[config.mk]
export PLATFORM = ihp-sg13g2
export DESIGN_NAME = uop_issue_queue
export DESIGN_NICKNAME = d
export VERILOG_FILES = /design/src/rtl/uop_pkg.sv /design/src/rtl/uop_fifo.sv /design/src/rtl/uop_issue_queue.sv
export SDC_FILE = /design/constraint.sdc
export NUM_CORES = 1
export LEC_CHECK = 0
export ABC_AREA = 0
export BUFFER_PORTS_ARGS = -buffer_cell sg13g2_buf_1
export CAP_MARGIN = 40
export CORE_MARGIN = 25
export CORE_UTILIZATION = 50
export DETAILED_ROUTE_END_ITERATION = 7
export GPL_TIMING_DRIVEN = 0
export PLACE_DENSITY_LB_ADDON = 0.1
export SETUP_SLACK_MARGIN = 0.2
export SLEW_MARGIN = 40
export SYNTH_ARGS = -nofsm -noshare
export SYNTH_HDL_FRONTEND = slang
export SYNTH_SLANG_ARGS = --single-unit
[constraint.sdc]
create_clock -name clk -period 1.8 [get_ports clk]
set_input_delay 0.09 -clock clk [delete_from_list [all_inputs] [get_ports clk]]
set_output_delay 0.09 -clock clk [all_outputs]
set_load 0.02 [all_outputs]
[src/rtl/uop_pkg.sv]
// Shared micro-op types: op codes and the request payload held in the issue FIFO.
package uop_pkg;

   localparam int unsigned UOP_W       = 64;
   localparam int unsigned UOP_TAG_W   = 4;
   localparam int unsigned UOP_SHAMT_W = $clog2(UOP_W);

   typedef enum logic [3:0] {
      OP_NOP = 4'd0,
      OP_ADD = 4'd1,
      OP_SUB = 4'd2,
      OP_AND = 4'd3,
      OP_OR  = 4'd4,
      OP_XOR = 4'd5,
      OP_SLL = 4'd6,
      OP_SRL = 4'd7,
      OP_SRA = 4'd8
   } op_t;

   typedef struct packed {
      op_t                    op;
      logic [UOP_W-1:0]       a;
      logic [UOP_W-1:0]       b;
      logic [UOP_SHAMT_W-1:0] shamt;
      logic [UOP_TAG_W-1:0]   tag;
   } uop_req_t;

   // True when the entry carries no work and should be retired without issue.
   function automatic logic is_nop(input uop_req_t r);
      return r.op == OP_NOP;
   endfunction

endpackage

[src/rtl/uop_fifo.sv]
// Circular DEPTH-entry store for micro-op requests with push/pop/flush and occupancy.
module uop_fifo
   import uop_pkg::*;
#(
   parameter int unsigned DEPTH = 4
) (
   input  logic                     clk,
   input  logic                     rst_n,
   input  logic                     flush,
   input  logic                     push,
   input  uop_req_t                 wdata,
   input  logic                     pop,
   output uop_req_t                 rdata,
   output logic [$clog2(DEPTH):0]   count
);

   localparam int unsigned PTR_W = $clog2(DEPTH);
   localparam int unsigned CNT_W = PTR_W + 1;

   uop_req_t             mem [DEPTH];
   logic [PTR_W-1:0]     wr_ptr;
   logic [PTR_W-1:0]     rd_ptr;
   logic                 do_push;
   logic                 do_pop;

   // Flush wins over any handshake in the same cycle.
   always_comb begin
      do_push = push && !flush;
      do_pop  = pop && !flush;
      rdata   = mem[rd_ptr];
   end

   // Entry storage; cleared on reset so the head reads as zero.
   always_ff @(posedge clk or negedge rst_n) begin
      if (!rst_n) begin
         for (int i = 0; i < int'(DEPTH); i++) mem[i] <= '0;
      end else if (do_push) begin
         mem[wr_ptr] <= wdata;
      end
   end

   // Pointers wrap naturally modulo DEPTH; occupancy tracked separately.
   always_ff @(posedge clk or negedge rst_n) begin
      if (!rst_n) begin
         wr_ptr <= '0;
         rd_ptr <= '0;
         count  <= '0;
      end else if (flush) begin
         wr_ptr <= '0;
         rd_ptr <= '0;
         count  <= '0;
      end else begin
         if (do_push) wr_ptr <= wr_ptr + PTR_W'(1);
         if (do_pop)  rd_ptr <= rd_ptr + PTR_W'(1);
         if (do_push && !do_pop)      count <= count + CNT_W'(1);
         else if (do_pop && !do_push) count <= count - CNT_W'(1);
      end
   end

endmodule

[src/rtl/uop_issue_queue.sv]
// In-order issue buffer: FIFO of micro-ops, NOP dropping, in-flight cap and completion tracking.
module uop_issue_queue
   import uop_pkg::*;
#(
   parameter int unsigned W            = 64,
   parameter int unsigned DEPTH        = 4,
   parameter int unsigned TAG_W        = 4,
   parameter int unsigned MAX_INFLIGHT = 2
) (
   input  logic                            clk,
   input  logic                            rst_n,
   input  logic                            flush,
   input  logic                            in_valid,
   output logic                            in_ready,
   input  op_t                             in_op,
   input  logic [W-1:0]                    in_a,
   input  logic [W-1:0]                    in_b,
   input  logic [$clog2(W)-1:0]            in_shamt,
   input  logic [TAG_W-1:0]                in_tag,
   output logic                            iss_valid,
   input  logic                            iss_ready,
   output op_t                             iss_op,
   output logic [W-1:0]                    iss_a,
   output logic [W-1:0]                    iss_b,
   output logic [$clog2(W)-1:0]            iss_shamt,
   output logic [TAG_W-1:0]                iss_tag,
   input  logic                            cmp_valid,
   output logic [$clog2(DEPTH):0]          count,
   output logic [$clog2(MAX_INFLIGHT):0]   inflight,
   output logic                            nop_drop,
   output logic                            err_cmp
);

   localparam int unsigned SH_W  = $clog2(W);
   localparam int unsigned CNT_W = $clog2(DEPTH) + 1;
   localparam int unsigned IF_W  = $clog2(MAX_INFLIGHT) + 1;

   uop_req_t wdata;
   uop_req_t head;
   logic     push;
   logic     pop;
   logic     issue;
   logic     has_entry;
   logic     head_nop;
   logic     under_cap;
   logic     rdy_q;

   uop_fifo #(
      .DEPTH (DEPTH)
   ) u_fifo (
      .clk   (clk),
      .rst_n (rst_n),
      .flush (flush),
      .push  (push),
      .wdata (wdata),
      .pop   (pop),
      .rdata (head),
      .count (count)
   );

   // Handshake decode from registered state and flush only; head data straight from storage.
   always_comb begin
      wdata.op    = in_op;
      wdata.a     = UOP_W'(in_a);
      wdata.b     = UOP_W'(in_b);
      wdata.shamt = UOP_SHAMT_W'(in_shamt);
      wdata.tag   = UOP_TAG_W'(in_tag);

      has_entry = (count != '0);
      head_nop  = has_entry && is_nop(head);
      under_cap = (inflight < IF_W'(MAX_INFLIGHT));

      in_ready  = rdy_q && (count < CNT_W'(DEPTH)) && !flush;
      nop_drop  = head_nop && !flush;
      iss_valid = has_entry && !head_nop && under_cap && !flush;

      push  = in_valid && in_ready;
      issue = iss_valid && iss_ready;
      pop   = issue || nop_drop;

      iss_op    = head.op;
      iss_a     = W'(head.a);
      iss_b     = W'(head.b);
      iss_shamt = SH_W'(head.shamt);
      iss_tag   = TAG_W'(head.tag);
   end

   // Keeps in_ready low through reset and releases it on the first clock afterwards.
   always_ff @(posedge clk or negedge rst_n) begin
      if (!rst_n) rdy_q <= 1'b0;
      else        rdy_q <= 1'b1;
   end

   // In-flight accounting; a completion with nothing outstanding is flagged sticky.
   always_ff @(posedge clk or negedge rst_n) begin
      if (!rst_n) begin
         inflight <= '0;
         err_cmp  <= 1'b0;
      end else begin
         unique case ({issue, cmp_valid})
            2'b10: inflight <= inflight + IF_W'(1);
            2'b01: begin
               if (inflight != '0) inflight <= inflight - IF_W'(1);
               else                err_cmp  <= 1'b1;
            end
            default: ;
         endcase
      end
   end

endmodule

[ihp-sg13g2_excerpts/config.mk]
# Excerpt of ihp-sg13g2/config.mk
# The design's config.mk overrides what is set with ?=.
export DONT_USE_CELLS += \
sg13g2_lgcp_1 \
sg13g2_sighold \
sg13g2_slgcp_1 \
sg13g2_dfrbp_2
export IO_PLACER_V ?= Metal2
export IO_PLACER_H ?= Metal3
export MIN_ROUTING_LAYER    ?= Metal2
export MAX_ROUTING_LAYER    ?= Metal5
[ihp-sg13g2_excerpts/tech.lef]
# Excerpt of ihp-sg13g2/lef/sg13g2_tech.lef
LAYER Metal1
  TYPE ROUTING ;
  DIRECTION HORIZONTAL ;
  PITCH 0.42 ;
  WIDTH 0.16 ;
END Metal1
LAYER Metal2
  TYPE ROUTING ;
  DIRECTION VERTICAL ;
  PITCH 0.48 ;
  WIDTH 0.20 ;
END Metal2
LAYER Metal3
  TYPE ROUTING ;
  DIRECTION HORIZONTAL ;
  PITCH 0.42 ;
  WIDTH 0.20 ;
END Metal3
LAYER Metal4
  TYPE ROUTING ;
  DIRECTION VERTICAL ;
  PITCH 0.48 ;
  WIDTH 0.20 ;
END Metal4
LAYER Metal5
  TYPE ROUTING ;
  DIRECTION HORIZONTAL ;
  PITCH 0.42 ;
  WIDTH 0.20 ;
END Metal5
# Excerpt of ihp-sg13g2/lef/sg13g2_stdcell.lef
SITE CoreSite
  CLASS CORE ;
  SIZE 0.48 BY 3.78 ;
END CoreSite
[ihp-sg13g2_excerpts/setRC.tcl]
# Excerpt of ihp-sg13g2/setRC.tcl
# kohm/um and pF/um, for estimates until the routed wires are extracted.
set_layer_rc -layer Metal2 -resistance 2.53519E-03 -capacitance 1.69121E-04
set_layer_rc -layer Metal3 -resistance 1.54329E-03 -capacitance 1.82832E-04
set_layer_rc -layer Metal4 -resistance 6.31424E-04 -capacitance 1.66454E-04
set_layer_rc -layer Metal5 -resistance 6.84051E-04 -capacitance 8.57431E-05
set_wire_rc -signal -resistance 2.07259E-03 -capacitance 1.73072E-04
set_wire_rc -clock -resistance 2.48603E-03 -capacitance 1.44812E-04
[ihp-sg13g2_excerpts/cells.lib]
/* An excerpt, not the whole library; the values are those that the flow read. Cells: for some kinds
   of gate, the type with the most total area after synthesis (run 1). It also covers part of the
   worst setup path after layout (run 1). Delay tables are given for some arcs of that path. Other
   cells, attributes and tables are omitted. */
/* ihp-sg13g2/lib/sg13g2_stdcell_typ_1p20V_25C.lib */
library (sg13g2_stdcell_typ_1p20V_25C) {
  delay_model : table_lookup;
  capacitive_load_unit (1,pf);
  leakage_power_unit : "1pW";
  time_unit : "1ns";
  voltage_unit : "1V";
  input_threshold_pct_fall : 50;
  input_threshold_pct_rise : 50;
  nom_temperature : 25;
  nom_voltage : 1.2;
  output_threshold_pct_fall : 50;
  output_threshold_pct_rise : 50;
  slew_lower_threshold_pct_fall : 20;
  slew_lower_threshold_pct_rise : 20;
  slew_upper_threshold_pct_fall : 80;
  slew_upper_threshold_pct_rise : 80;
  operating_conditions (sg13g2_stdcell_typ_1p20V_25C) {
    process : 1;
    temperature : 25;
    voltage : 1.2;
  }
  lu_table_template (TIMING_DELAY_7x7ds1) {
    variable_1 : input_net_transition;
    variable_2 : total_output_net_capacitance;
  }
  cell (sg13g2_buf_8) {
    area : 23.5872;
    cell_leakage_power : 692.69;
    pin (X) {
      direction : "output";
      function : "A";
    }
    pin (A) {
      direction : "input";
      capacitance : 0.00856578;
    }
  }
  cell (sg13g2_dfrbpq_1) {
    area : 48.9888;
    cell_leakage_power : 510.516;
    pin (Q) {
      direction : "output";
      function : "IQ";
    }
    pin (CLK) {
      direction : "input";
      capacitance : 0.00276968;
    }
    pin (D) {
      direction : "input";
      capacitance : 0.00141962;
    }
    pin (RESET_B) {
      direction : "input";
      capacitance : 0.00508666;
    }
    ff (IQ,IQN) {
      clear : "RESET_B'";
      clocked_on : "CLK";
      next_state : "D";
    }
  }
  cell (sg13g2_mux2_1) {
    area : 18.144;
    cell_leakage_power : 246.339;
    pin (X) {
      direction : "output";
      function : "(!S*A0)+(S*A1)";
    }
    pin (A0) {
      direction : "input";
      capacitance : 0.00278055;
    }
    pin (A1) {
      direction : "input";
      capacitance : 0.00288461;
    }
    pin (S) {
      direction : "input";
      capacitance : 0.00505031;
    }
  }
  cell (sg13g2_nand2b_2) {
    area : 14.5152;
    pin (Y) {
      direction : "output";
      function : "!(!A_N*B)";
      timing () {
        related_pin : "A_N";
        timing_sense : positive_unate;
        timing_type : combinational;
        cell_fall (TIMING_DELAY_7x7ds1) {
          index_1 ("0.0186, 0.0966, 0.174, 0.3294, 0.6408, 1.263, 2.5074");
          index_2 ("0.001, 0.0468, 0.078, 0.1296, 0.216, 0.36, 0.6");
          values ( \
            "0.0842136, 0.188233, 0.254974, 0.364938, 0.548765, 0.855287, 1.36588", \
            "0.122387, 0.226631, 0.293458, 0.40356, 0.587554, 0.894106, 1.40512", \
            "0.148539, 0.254066, 0.320917, 0.431082, 0.615266, 0.92166, 1.43262", \
            "0.18721, 0.295218, 0.362141, 0.472347, 0.656424, 0.963047, 1.47398", \
            "0.240283, 0.354225, 0.421262, 0.53126, 0.715459, 1.02227, 1.53309", \
            "0.305728, 0.43165, 0.497936, 0.608675, 0.79228, 1.09934, 1.60973", \
            "0.386684, 0.53154, 0.601177, 0.71073, 0.894434, 1.20021, 1.71059" \
          );
        }
      }
    }
    pin (A_N) {
      direction : "input";
      capacitance : 0.00219968;
    }
    pin (B) {
      direction : "input";
      capacitance : 0.00561566;
    }
  }
  cell (sg13g2_o21ai_1) {
    area : 9.072;
    pin (Y) {
      direction : "output";
      function : "!((A1+A2)*B1)";
      timing () {
        related_pin : "A1";
        timing_sense : negative_unate;
        timing_type : combinational;
        cell_fall (TIMING_DELAY_7x7ds1) {
          index_1 ("0.0186, 0.0966, 0.174, 0.3294, 0.6408, 1.263, 2.5074");
          index_2 ("0.001, 0.0234, 0.039, 0.0648, 0.108, 0.18, 0.3");
          values ( \
            "0.0463427, 0.141384, 0.206096, 0.312835, 0.491527, 0.788969, 1.28459", \
            "0.0732122, 0.176555, 0.241735, 0.348663, 0.527427, 0.824863, 1.32033", \
            "0.089886, 0.206298, 0.274053, 0.382101, 0.560917, 0.858647, 1.35448", \
            "0.11147, 0.254549, 0.329951, 0.444608, 0.626838, 0.925009, 1.42063", \
            "0.137592, 0.328458, 0.419869, 0.550991, 0.749079, 1.05726, 1.55546", \
            "0.166737, 0.433131, 0.552685, 0.716619, 0.949946, 1.29328, 1.81636", \
            "0.199399, 0.565233, 0.732938, 0.954609, 1.25187, 1.66783, 2.264" \
          );
        }
      }
    }
    pin (A1) {
      direction : "input";
      capacitance : 0.00337155;
    }
    pin (A2) {
      direction : "input";
      capacitance : 0.0033406;
    }
    pin (B1) {
      direction : "input";
      capacitance : 0.00320963;
    }
  }
}
# The excerpt's cells in the synthesized netlist (run 1)
# synth_cell_usage
lib_cell	n	area_um2
dfrbpq_1	579	28364.5
mux2_1	569	10323.9
buf_8	16	377.4
o21ai_1	8	72.6
other types (25)	282	6800.4
total	1454	45938.8

# Slew, load and delay along the final worst setup path (run 1)
# Loads are pin plus wire capacitance. Wire resistance can move a delay away from a plain table lookup.
# layout_path_start
path_type	register to register
launch_clock_arrival_ns	0.3349
# layout_arcs
lib_cell	pins	edges	input_wire_delay_ns	input_transition_ns	load_cap_pF	arc_delay_ns
dfrbpq_1	CLK to Q	rise to fall	0.0000	0.0247	0.0078	0.1739
buf_2	A to X	fall to fall	0.0000	0.0330	0.0059	0.0743
nand3b_1	A_N to Y	fall to fall	0.0000	0.0229	0.0037	0.0945
buf_2	A to X	fall to fall	0.0000	0.0598	0.0213	0.1076
nand2b_2	A_N to Y	fall to fall	0.0003	0.0452	0.0121	0.1223
buf_1	A to X	fall to fall	0.0001	0.0566	0.0048	0.0782
buf_1	A to X	fall to fall	0.0000	0.0258	0.0069	0.0703
buf_2	A to X	fall to fall	0.0001	0.0307	0.0061	0.0736
buf_1	A to X	fall to fall	0.0001	0.0231	0.0031	0.0597
buf_1	A to X	fall to fall	0.0000	0.0200	0.0060	0.0654
buf_1	A to X	fall to fall	0.0001	0.0278	0.0037	0.0633
buf_2	A to X	fall to fall	0.0000	0.0219	0.0056	0.0688
buf_1	A to X	fall to fall	0.0001	0.0221	0.0047	0.0633
buf_2	A to X	fall to fall	0.0001	0.0243	0.0069	0.0716
nor4_2	C to Y	fall to rise	0.0001	0.0239	0.0058	0.1222
o21ai_1	A1 to Y	rise to fall	0.0000	0.1159	0.0047	0.0951
o21ai_1	A2 to Y	fall to rise	0.0000	0.0560	0.0055	0.1046
# layout_capture
arrival_time_ns	1.8449
required_ns	1.9981
setup_slack_ns	0.1532

==> results of run 1 <==
## per-stage QoR
stage	area [um^2]	setup TNS [ns]
after global routing	59900	0
final	59900	0
after global placement	48100	-6690.72
after detailed placement	49500	-154.83
after floorplan	45900	0
after CTS	58200	0
## cells in the final DEF, fill, tap and decap left out
| cell type | n |
|---|---|
| buf_8 | 97 |
| and2_1 | 1 |
| nor3_1 | 4 |
| nand2b_2 | 1 |
| a21oi_2 | 2 |
| nor2_2 | 1 |
| dfrbpq_1 | 577 |
| a221oi_1 | 1 |
| nor4_2 | 3 |
| nor4_1 | 1 |
| buf_2 | 108 |
| mux4_1 | 142 |
| a21o_1 | 2 |
| buf_16 | 142 |
| or2_1 | 1 |
| tiehi | 1 |
| or3_1 | 1 |
| dlygate4sd3_1 | 144 |
| and3_1 | 2 |
| nor2_1 | 7 |
| buf_4 | 34 |
| nor3_2 | 2 |
| nand3b_1 | 2 |
| mux2_1 | 569 |
| nor2b_1 | 1 |
| nand2_1 | 2 |
| buf_1 | 368 |
| nand4_1 | 1 |
| dfrbpq_2 | 2 |
| xnor2_1 | 6 |
| inv_1 | 7 |
| o21ai_1 | 8 |
## area by class of cell
type                    count  area (um^2)  area share, %
flip-flops and latches    579        28400           47.3
multi-input cells         760        16300           27.2
repair buffers            688         8610           14.4
clock buffers              98         4450           7.42
plain buffers             107         2170           3.61
inverters                   7         38.1         0.0636
tie cells                   1         7.26         0.0121
## kinds of logic after synthesis
family                 Yosys count
AO/OA/AOI/OAI                   13
XOR/XNOR                         6
buffers and inverters          114
flip-flops                     579
multiplexers                   711
other                            1
AND/OR/NAND/NOR                 30
## power by group through the flow
stage	logic (mW)	clock network [mW]	registers, mW
2_1_floorplan	4.76	0	21.5
3_3_place_gp	6.67	0	22.6
3_5_place_dp	6.82	0	21.8
4_1_cts	7.74	11.9	21.6
5_1_grt	8.94	12.3	21.8
6_report	8.41	11.8	21.7
## registers in the layout, indices dropped and copies added (netlist names)
| name | count |
|---|---|
| err_cmp | 1 |
| inflight | 2 |
| rdy_q | 1 |
| u_fifo.count | 3 |
| u_fifo.mem | 568 |
| u_fifo.rd_ptr | 2 |
| u_fifo.wr_ptr | 2 |
## worst min-delay path, stage by stage
cell	delay, ns
buf_1	0.07
nor2_2	0.04
buf_1	0.08
nand4_1	0.05
o21ai_1	0.06
## final timing paths
check	from	to	slack [ns]
min in group asynchronous	rst_n	u_fifo.mem[445]$_DFFE_PN0P_	0.46
min	flush	u_fifo.count[1]$_DFFE_PN0P_	0.10
min reg2reg	err_cmp$_DFFE_PN0P_	err_cmp$_DFFE_PN0P_	0.28
max in group asynchronous	rst_n	u_fifo.mem[286]$_DFFE_PN0P_	0.41
max reg2reg	u_fifo.count[2]$_DFFE_PN0P_	u_fifo.count[1]$_DFFE_PN0P_	0.15
max	u_fifo.count[2]$_DFFE_PN0P_	u_fifo.count[1]$_DFFE_PN0P_	0.15
## per-layer routing
metal / track usage (%) / vias to the layer above / routed length [um]
Metal1: - / 7676 / -
Metal4: 0.0367 / 0 / 793
Metal2: 21.7 / 7276 / 47400
Metal5: 0 / - / 0
Metal3: 18.1 / 90 / 48900
## cells in the mapped netlist, types with 2 or more instances
master    count
nor4_1        3
buf_4        19
a21o_1        2
nand3b_1      2
nor3_1        6
buf_8        16
and3_1        2
buf_1        34
o21ai_1       8
mux2_1      569
nor2_1        7
xnor2_1       6
nand2_1       2
inv_1         7
a21oi_1       2
mux4_1      142
dfrbpq_1    579
buf_2        37
## what timing repair did
action | in CTS | in global routing
setup endpoints to repair | 658 | 448
resized for setup | 299 | 177
pin swaps | 6 | 7
hold buffers | 144 | 0
setup buffers | 25 | 31
endpoints found under the hold margin | 572 | 0
==> results.yml, run 1 <==
pwr:
  p_leak_nw: 2530
  p_comb_share_pct: 20.1
  clkPwrFrac_pct: 28.2
  power.switching_mw: 8.11
  power_frac_seq_pct: 51.7
  ir_worst_vdd_v: 0.0141
  p_total_mw: 41.9
  swShare_pct: 19.4
  powerDensity_mw_per_mm2: 699
  intPower_mw: 33.8
sta:
  period_share_pct: 91.5
  hold_viol: 0
  drv_fanout: 1
  rsz0062_at_grt: "yes"
  period_minus_slack_ns: 1.65
  worstMarginPinSlew_ns: 0.271
  setup_violations: 0
  fmax_ghz: 0.607
  clock_skew_ns: 0.00775
  drv_slew: 0
  maxSlewHeadroom_pct: 89.2
  whs_ns: 0.105
  final.setup.worst_slack_ns: 0.153
critical_path:
  startpoint_type: "flip-flop"
  critPathCaptureType: "flip-flop"
  crit_path_max_incr_delay_ns: 0.17
  r2r_cells: 16
  worst-setup-path-type: "flip-flop to flip-flop"
  critical_path_arrival_ns: 1.84
  critical_path_buf_inv_count: 11
  cp_max_fo: 4
  cp_cell_sequence: "buf_2, nand3b_1, buf_2, nand2b_2, buf_1, buf_1, buf_2, buf_1, buf_1, buf_1, buf_2, buf_1, buf_2, nor4_2, o21ai_1, o21ai_1"
  crit_family: "buffers and inverters"
  path_common_cell: "buf_1"
  cp_slowest_cell: "dfrbpq_1"
  cp.depth: 16
  worstPathRequired_ns: 2.00
logic_synthesis:
  synth_top_cell_by_area: "dfrbpq_1"
  syn_nets: 1602
  synth_compound_area_share_pct: 0.284
  synth-main-ff-cell: "dfrbpq_1"
  synthesis.yosys.warnings: 1
  synth_area_per_cell_um2: 31.6
  synth-xor-area-share_pct: 0.190
  yosysSeqAreaShare_pct: 61.7
  synth_comb_area_leader: "multiplexers"
  synth-simple-area-share_pct: 0.644
  muxShareOfSynthArea_pct: 34.3
  synth_cells: 1454
  synth_cell_types: 29
  yosysTopAreaCellShare_pct: 61.7
  ys_top_cells_by_area: "dfrbpq_1 62%, mux2_1 22%, mux4_1 12%"
  synth.ff_latch_count: 579
  synth_area_mm2: 0.0459
final_layout:
  drive_gt1_share_pct: 17.5
  final_cells: 2240
  n_fill_cell: 3632
  diodes: 0
  fin_util_pct: 66.4
  fin_nets: 2382
  area_growth_pct: 30.5
clock_network:
  cts_tree: "done"
  clk_latency_ns: 0.34
  cts.clk_slew.worst_paths_ns: 0.02
  root_buffer: "buf_16"
  htree_levels: 4
  clock-sinks: 579
  cts_buffers: 90
  clockBufferDepth: 3
grt:
  antenna_found_initial: 0
  grt_overflow: 0
  grt_usage_pct: 9.87
  grt_pass1_wl_um: 141000
  grt_pass1_vias: 17600
  grt_max_degree: 17
detailed_routing:
  ant_nets: 0
  vias: 15000
  dr.pass1.iters: 4
  avgRoutedWirePerCell_um: 43.3
  wl_um: 97100
  drt_iter0_drc: 605
  via_per_inst: 6.72
  remaining_drc_errors: 0
floorplanning:
  chipHeight_um: 353
  die_w_um: 353
  start_util_pct: 50.9
  coreArea_mm2: 0.0903
  n_tap_cell: 0
  pin_count: 299
  fp.dieArea_mm2: 0.125
  num_rows: 79
outcome:
  status: "finished with violations"
  violations: "max-fanout violations"
place:
  dp.cells: 1942
  place_ws_ns: -0.715
  hpwl_um: 70500
  portBuffers: 298
  routabilityCongestion: 0.559
job:
  maxCapViolCount: 0
hold_path:
  min_path_cells: 5
  hp-class: "input port to flip-flop"
Note: power is estimated with default switching activity, not from simulation.
==> run 2: changes to the inputs <==
Settings changed: REMOVE_ABC_BUFFERS set to 1.
==> run 2 against run 1 <==
Clock power barely moved. Maximum frequency is 4.2% lower. Worst hold slack gained 0.025 ns. Critical endpoint is now u_fifo.rd_ptr[1]$_DFFE_PN0P_. Register-to-register slack worse by 0.07 ns. Highest routed layer unchanged. Largest power group unchanged. The flow still finishes with violations (max-fanout violations). Wire length fell by 3.9%. Critical path type unchanged.
==> results.yml, run 2 (synthesis results as in run 1) <==
final_layout:
  top_register: "u_fifo.mem"
  drive_gt1_share_pct: 11.8
  diodes: 0
  largest_reg_flops: 568
  top_regs: "u_fifo.mem (568), u_fifo.count (3)"
  area_growth_pct: 24.7
  regArea_mm2: 0.0284
  multi_input_area_mm2: 0.0163
  mostFrequentLayoutCell: "dfrbpq_1"
  final_cell_mix: "576 x dfrbpq_1, 569 x mux2_1, 435 x buf_1"
  n_fill_cell: 3868
  fin_nets: 2314
clock_network:
  clk_latency_ns: 0.34
  cts.clk_slew.worst_paths_ns: 0.03
  cts_tree: "done"
  htree_levels: 4
  cts_buffers: 90
  clockBufferDepth: 3
  root_buffer: "buf_16"
  clock-sinks: 579
detailed_routing:
  wl_metal2_um: 43800
  wl_metal4_um: 512
  remaining_drc_errors: 0
  vias: 14800
  avgRoutedWirePerCell_um: 42.9
  drt_iter0_drc: 596
  dr.pass1.iters: 4
  ant_nets: 0
  wl_um: 93300
  metal3_length_um: 48900
  via_per_inst: 6.82
sta:
  final.setup.worst_slack_ns: 0.0817
  setup_violations: 0
  worstMarginPinSlew_ns: 0.351
  drv_slew: 0
  period_minus_slack_ns: 1.72
  period_share_pct: 95.5
  maxSlewHeadroom_pct: 86.0
  rsz0062_at_grt: "yes"
  drv_fanout: 1
  clock_skew_ns: 0.00703
  whs_ns: 0.130
  hold_viol: 0
  fmax_ghz: 0.582
job:
  maxCapViolCount: 0
place:
  routabilityCongestion: 0.553
  place_ws_ns: -1.15
  hpwl_um: 68100
  portBuffers: 298
critical_path:
  cp_max_fo: 6
  worstPathRequired_ns: 2.01
  critPathCaptureType: "flip-flop"
  critical_path_arrival_ns: 1.93
  worst-setup-path-type: "flip-flop to flip-flop"
  startpoint_type: "flip-flop"
floorplanning:
  die_w_um: 353
  coreArea_mm2: 0.0903
  n_tap_cell: 0
  num_rows: 79
  start_util_pct: 50.9
  chipHeight_um: 353
  pin_count: 299
  fp.dieArea_mm2: 0.125
pwr:
  ir_worst_vdd_v: 0.0122
  p_leak_nw: 2600
  powerDensity_mw_per_mm2: 710
hold_path:
  hp-class: "input port to flip-flop"
grt:
  grt_usage_pct: 9.54
  grt_pass1_wl_um: 137000
  grt_overflow: 0
  grt_max_degree: 17
  antenna_found_initial: 0
  grt_pass1_vias: 17200
outcome:
  status: "finished with violations"
  violations: "max-fanout violations"
==> run 2: stage by stage <==
step	area, um^2	total power [mW]	utilization, %	instances	TNS [ns]
after CTS	56700	40.7	62.8	2155	0
final	57300	40.7	63.4	2172	0
after detailed placement	48600	28.5	53.8	1893	-193.52
after global placement	46800	29.9	51.8	1645	-
after global routing	57300	41.9	63.4	2172	-0.00645
after floorplan	44700	27.2	-	1347	-2701.50
==> run 2: what timing repair did <==
item | in CTS | in global routing
setup buffers | 21 | 17
hold buffers | 143 | 0
endpoints found under the setup margin | 710 | 508
hold endpoints to repair | 570 | 0
resized for setup | 257 | 71
pin swaps | 8 | 6
==> run 2: layout make-up <==
cell class,count,share of cell area (%)
tie,1,0.0127
sequential,579,49.5
multi-input combinational,760,28.4
clock buffer,98,7.76
timing repair buffer,727,14.2
inverter,7,0.0665
==> run 2: worst paths after layout <==
path,start,to,slack [ns],cells after the start
worst max-delay path,u_fifo.rd_ptr[0]$_DFFE_PN0P_,u_fifo.rd_ptr[1]$_DFFE_PN0P_,0.08,12
worst min-delay path,flush,u_fifo.rd_ptr[1]$_DFFE_PN0P_,0.13,3
worst max register to register,u_fifo.rd_ptr[0]$_DFFE_PN0P_,u_fifo.rd_ptr[1]$_DFFE_PN0P_,0.08,12
worst min register to register,err_cmp$_DFFE_PN0P_,err_cmp$_DFFE_PN0P_,0.29,1
max in group asynchronous,rst_n,u_fifo.mem[441]$_DFFE_PN0P_,0.51,6
min in group asynchronous,rst_n,u_fifo.mem[485]$_DFFE_PN0P_,0.51,3
==> run 2: worst max-delay path: stages (launching register included) <==
cell,delay (ns)
dfrbpq_2,0.22
buf_8,0.09
buf_16,0.07
buf_16,0.07
buf_16,0.07
mux4_1,0.27
nor4_2,0.21
buf_1,0.11
buf_2,0.07
o21ai_1,0.08
buf_4,0.11
or3_1,0.16
a21oi_2,0.06
==> run 2: per-layer routing <==
metal,track usage (%),up-vias,part of all wire (%)
Metal1,-,7528,-
Metal2,20.0,7202,47
Metal3,18.3,86,52
Metal4,0.00334,0,0.55
Metal5,0,-,0
==> run 2: where the power goes <==
group	total, mW	switching, mW	internal (mW)
clock network	11.8	3.89	7.90
logic	7.19	3.13	4.05
registers	21.7	0.850	20.8
==> run 3: changes to the inputs <==
Settings changed: GPL_ROUTABILITY_DRIVEN set to 1, GPL_TIMING_DRIVEN 0 to unset.
Clock period 1.8 ns to 1.4 ns, I/O delays scaled along.
==> run 3 against run 2 <==
The flow finishes with violations (max-fanout violations, negative setup slack). Combinational power grew 66%. Critical path depth shrank 2. Non-clock buffer count grew 123. Sequential share of layout area shrank 5.3 points. Die area is the same. Setup slack lost 0.25 ns. Utilization grew 7.5 points. Global-route usage shrank 0.31 points. Maximum frequency grew 9.4%.
==> results.yml, run 3 (synthesis results as in run 1) <==
sta:
  period_minus_slack_ns: 1.57
  worstMarginPinSlew_ns: 0.412
  clock_skew_ns: 0.00893
  whs_ns: 0.118
  rsz0062_at_grt: "yes"
  hold_viol: 0
  setup_violations: 39
  fmax_ghz: 0.637
  drv_fanout: 1
  maxSlewHeadroom_pct: 83.6
  period_share_pct: 112
  final.setup.worst_slack_ns: -0.171
  drv_slew: 0
  tns_ns: -1.43
final_layout:
  drive_gt1_share_pct: 22.4
  top_register: "u_fifo.mem"
  mostFrequentLayoutCell: "dfrbpq_1"
  fin_nets: 2437
  final_cells: 2295
  final_cell_mix: "577 x dfrbpq_1, 569 x mux2_1, 302 x buf_1"
  n_fill_cell: 3341
  regArea_mm2: 0.0284
  top_regs: "u_fifo.mem (568), u_fifo.count (3)"
  area_growth_pct: 39.5
  multi_input_area_mm2: 0.0163
  diodes: 0
  largest_reg_flops: 568
pwr:
  swShare_pct: 19.0
  p_leak_nw: 2410
  powerDensity_mw_per_mm2: 858
  clkPwrFrac_pct: 27.5
  p_comb_share_pct: 21.7
  power_frac_seq_pct: 50.8
  ir_worst_vdd_v: 0.0318
  power.switching_mw: 10.5
  intPower_mw: 44.5
grt:
  grt_pass1_wl_um: 135000
  use_metal4_pct: 0.0167
  grt_use_metal2_pct: 19.4
  grt_pass1_vias: 17400
  busiest_layer: "Metal2"
  grt_usage_pct: 9.23
  grt.metal3_usage_pct: 17.6
  grt_max_degree: 17
  antenna_found_initial: 0
  grt_overflow: 0
clock_network:
  clk_latency_ns: 0.34
  root_buffer: "buf_16"
  clockBufferDepth: 3
  cts.clk_slew.worst_paths_ns: 0.03
  cts_tree: "done"
  cts_buffers: 90
  htree_levels: 4
  clock-sinks: 579
floorplanning:
  pin_count: 299
  n_tap_cell: 0
  num_rows: 79
  die_w_um: 353
  start_util_pct: 50.9
  chipHeight_um: 353
  fp.dieArea_mm2: 0.125
  coreArea_mm2: 0.0903
detailed_routing:
  remaining_drc_errors: 0
  via_per_inst: 6.57
  drt_iter0_drc: 546
  ant_nets: 0
  avgRoutedWirePerCell_um: 39.7
  vias: 15100
  wl_um: 91100
  dr.pass1.iters: 4
hold_path:
  hp-class: "input port to flip-flop"
  min_path_cells: 4
  min_to: "u_fifo.count[1]$_DFFE_PN0P_"
  worstHoldStart: "flush"
outcome:
  violations: "max-fanout violations, negative setup slack"
  status: "finished with violations"
critical_path:
  worst-setup-path-type: "flip-flop to flip-flop"
  startpoint_type: "flip-flop"
  cp_slowest_cell: "mux4_1"
  rrSetupSlack_ns: -0.17
  crit_path_max_incr_delay_ns: 0.26
  worstPathRequired_ns: 1.61
  critPathCaptureType: "flip-flop"
  critical_path_arrival_ns: 1.78
  path_common_cell: "buf_1"
  reg2reg_from: "u_fifo.rd_ptr[0]$_DFFE_PN0P_"
  r2r-end: "u_fifo.rd_ptr[1]$_DFFE_PN0P_"
  cp_max_fo: 7
  cp_cell_sequence: "buf_16, mux4_1, nor4_2, buf_1, buf_1, buf_1, o21ai_1, buf_2, or3_1, a21oi_1"
  r2r_cells: 10
place:
  hpwl_um: 66000
  portBuffers: 298
  dp.cells: 1943
  routabilityCongestion: 0.547
job:
  maxCapViolCount: 0
run 3: cell count changes in the layout (fill, tap and decap cells not counted), sizes merged:
cell  before  now
buf      682  805
run 3: final cells by class:
cell class	count	area share, %
flip-flops and latches	579	44.3
clock buffers	98	6.94
multi-input cells	760	25.4
tie cells	1	0.0113
inverters	7	0.0594
repair buffers	850	23.3
run 3: how the worst max path moves through the flow:
stage                                        end  slack [ns]                         start
floorplan            u_fifo.mem[284]$_DFFE_PN0P_       -6.62   u_fifo.count[2]$_DFFE_PN0P_
global placement     u_fifo.mem[394]$_DFFE_PN0P_       -0.05   u_fifo.count[2]$_DFFE_PN0P_
detailed placement   u_fifo.mem[347]$_DFFE_PN0P_       -0.13   u_fifo.count[2]$_DFFE_PN0P_
CTS                                     nop_drop       -0.12  u_fifo.rd_ptr[0]$_DFFE_PN0P_
global route        u_fifo.rd_ptr[1]$_DFFE_PN0P_       -0.26  u_fifo.rd_ptr[0]$_DFFE_PN0P_
finish              u_fifo.rd_ptr[1]$_DFFE_PN0P_       -0.17  u_fifo.rd_ptr[0]$_DFFE_PN0P_
run 3: worst max-delay path, delay by kind of cell, from the launching register on:
kind                   cells  cell delay, ns
and+or+nand+nor            2            0.34
buffers and inverters      5            0.48
muxes                      1            0.26
DFF                        1            0.20
AOI/OAI and AO/OA          2            0.16
run 3: power groups by stage:
| stage | Combinational (mW) | Clock, mW | Sequential, mW |
|---|---|---|---|
| after floorplan | 6.40 | 0 | 27.9 |
| after global placement | 8.58 | 0 | 28.0 |
| after detailed placement | 8.64 | 0 | 28.1 |
| after CTS | 11.3 | 15.2 | 27.9 |
| after global routing | 12.6 | 15.8 | 28.2 |
| final | 11.9 | 15.1 | 27.9 |
run 3: per-stage QoR:
step                utilization (%)  total power [mW]  cell area (um^2)  setup slack (ns)
floorplan                         -              34.3             44700             -6.62
detailed placement             55.7              36.7             50300            -0.134
CTS                            67.1              54.5             60600            -0.119
finish                         71.0              55.0             64100            -0.171
global route                   71.0              56.6             64100            -0.260
global placement               55.7              36.6             50300           -0.0540
run 3: what timing repair did:
item / in CTS / in global routing
gates resized for setup: 408 / 231
endpoints found under the setup margin: 694 / 699
pin swaps: 8 / 3
hold buffers: 143 / 0
setup buffers: 40 / 71
hold endpoints to repair: 571 / 0
run 3: routing by layer:
metal / vias to the layer above / routed length (um)
Metal5: - / 0
Metal4: 0 / 450
Metal3: 81 / 47200
Metal2: 7207 / 43500
Metal1: 7785 / -
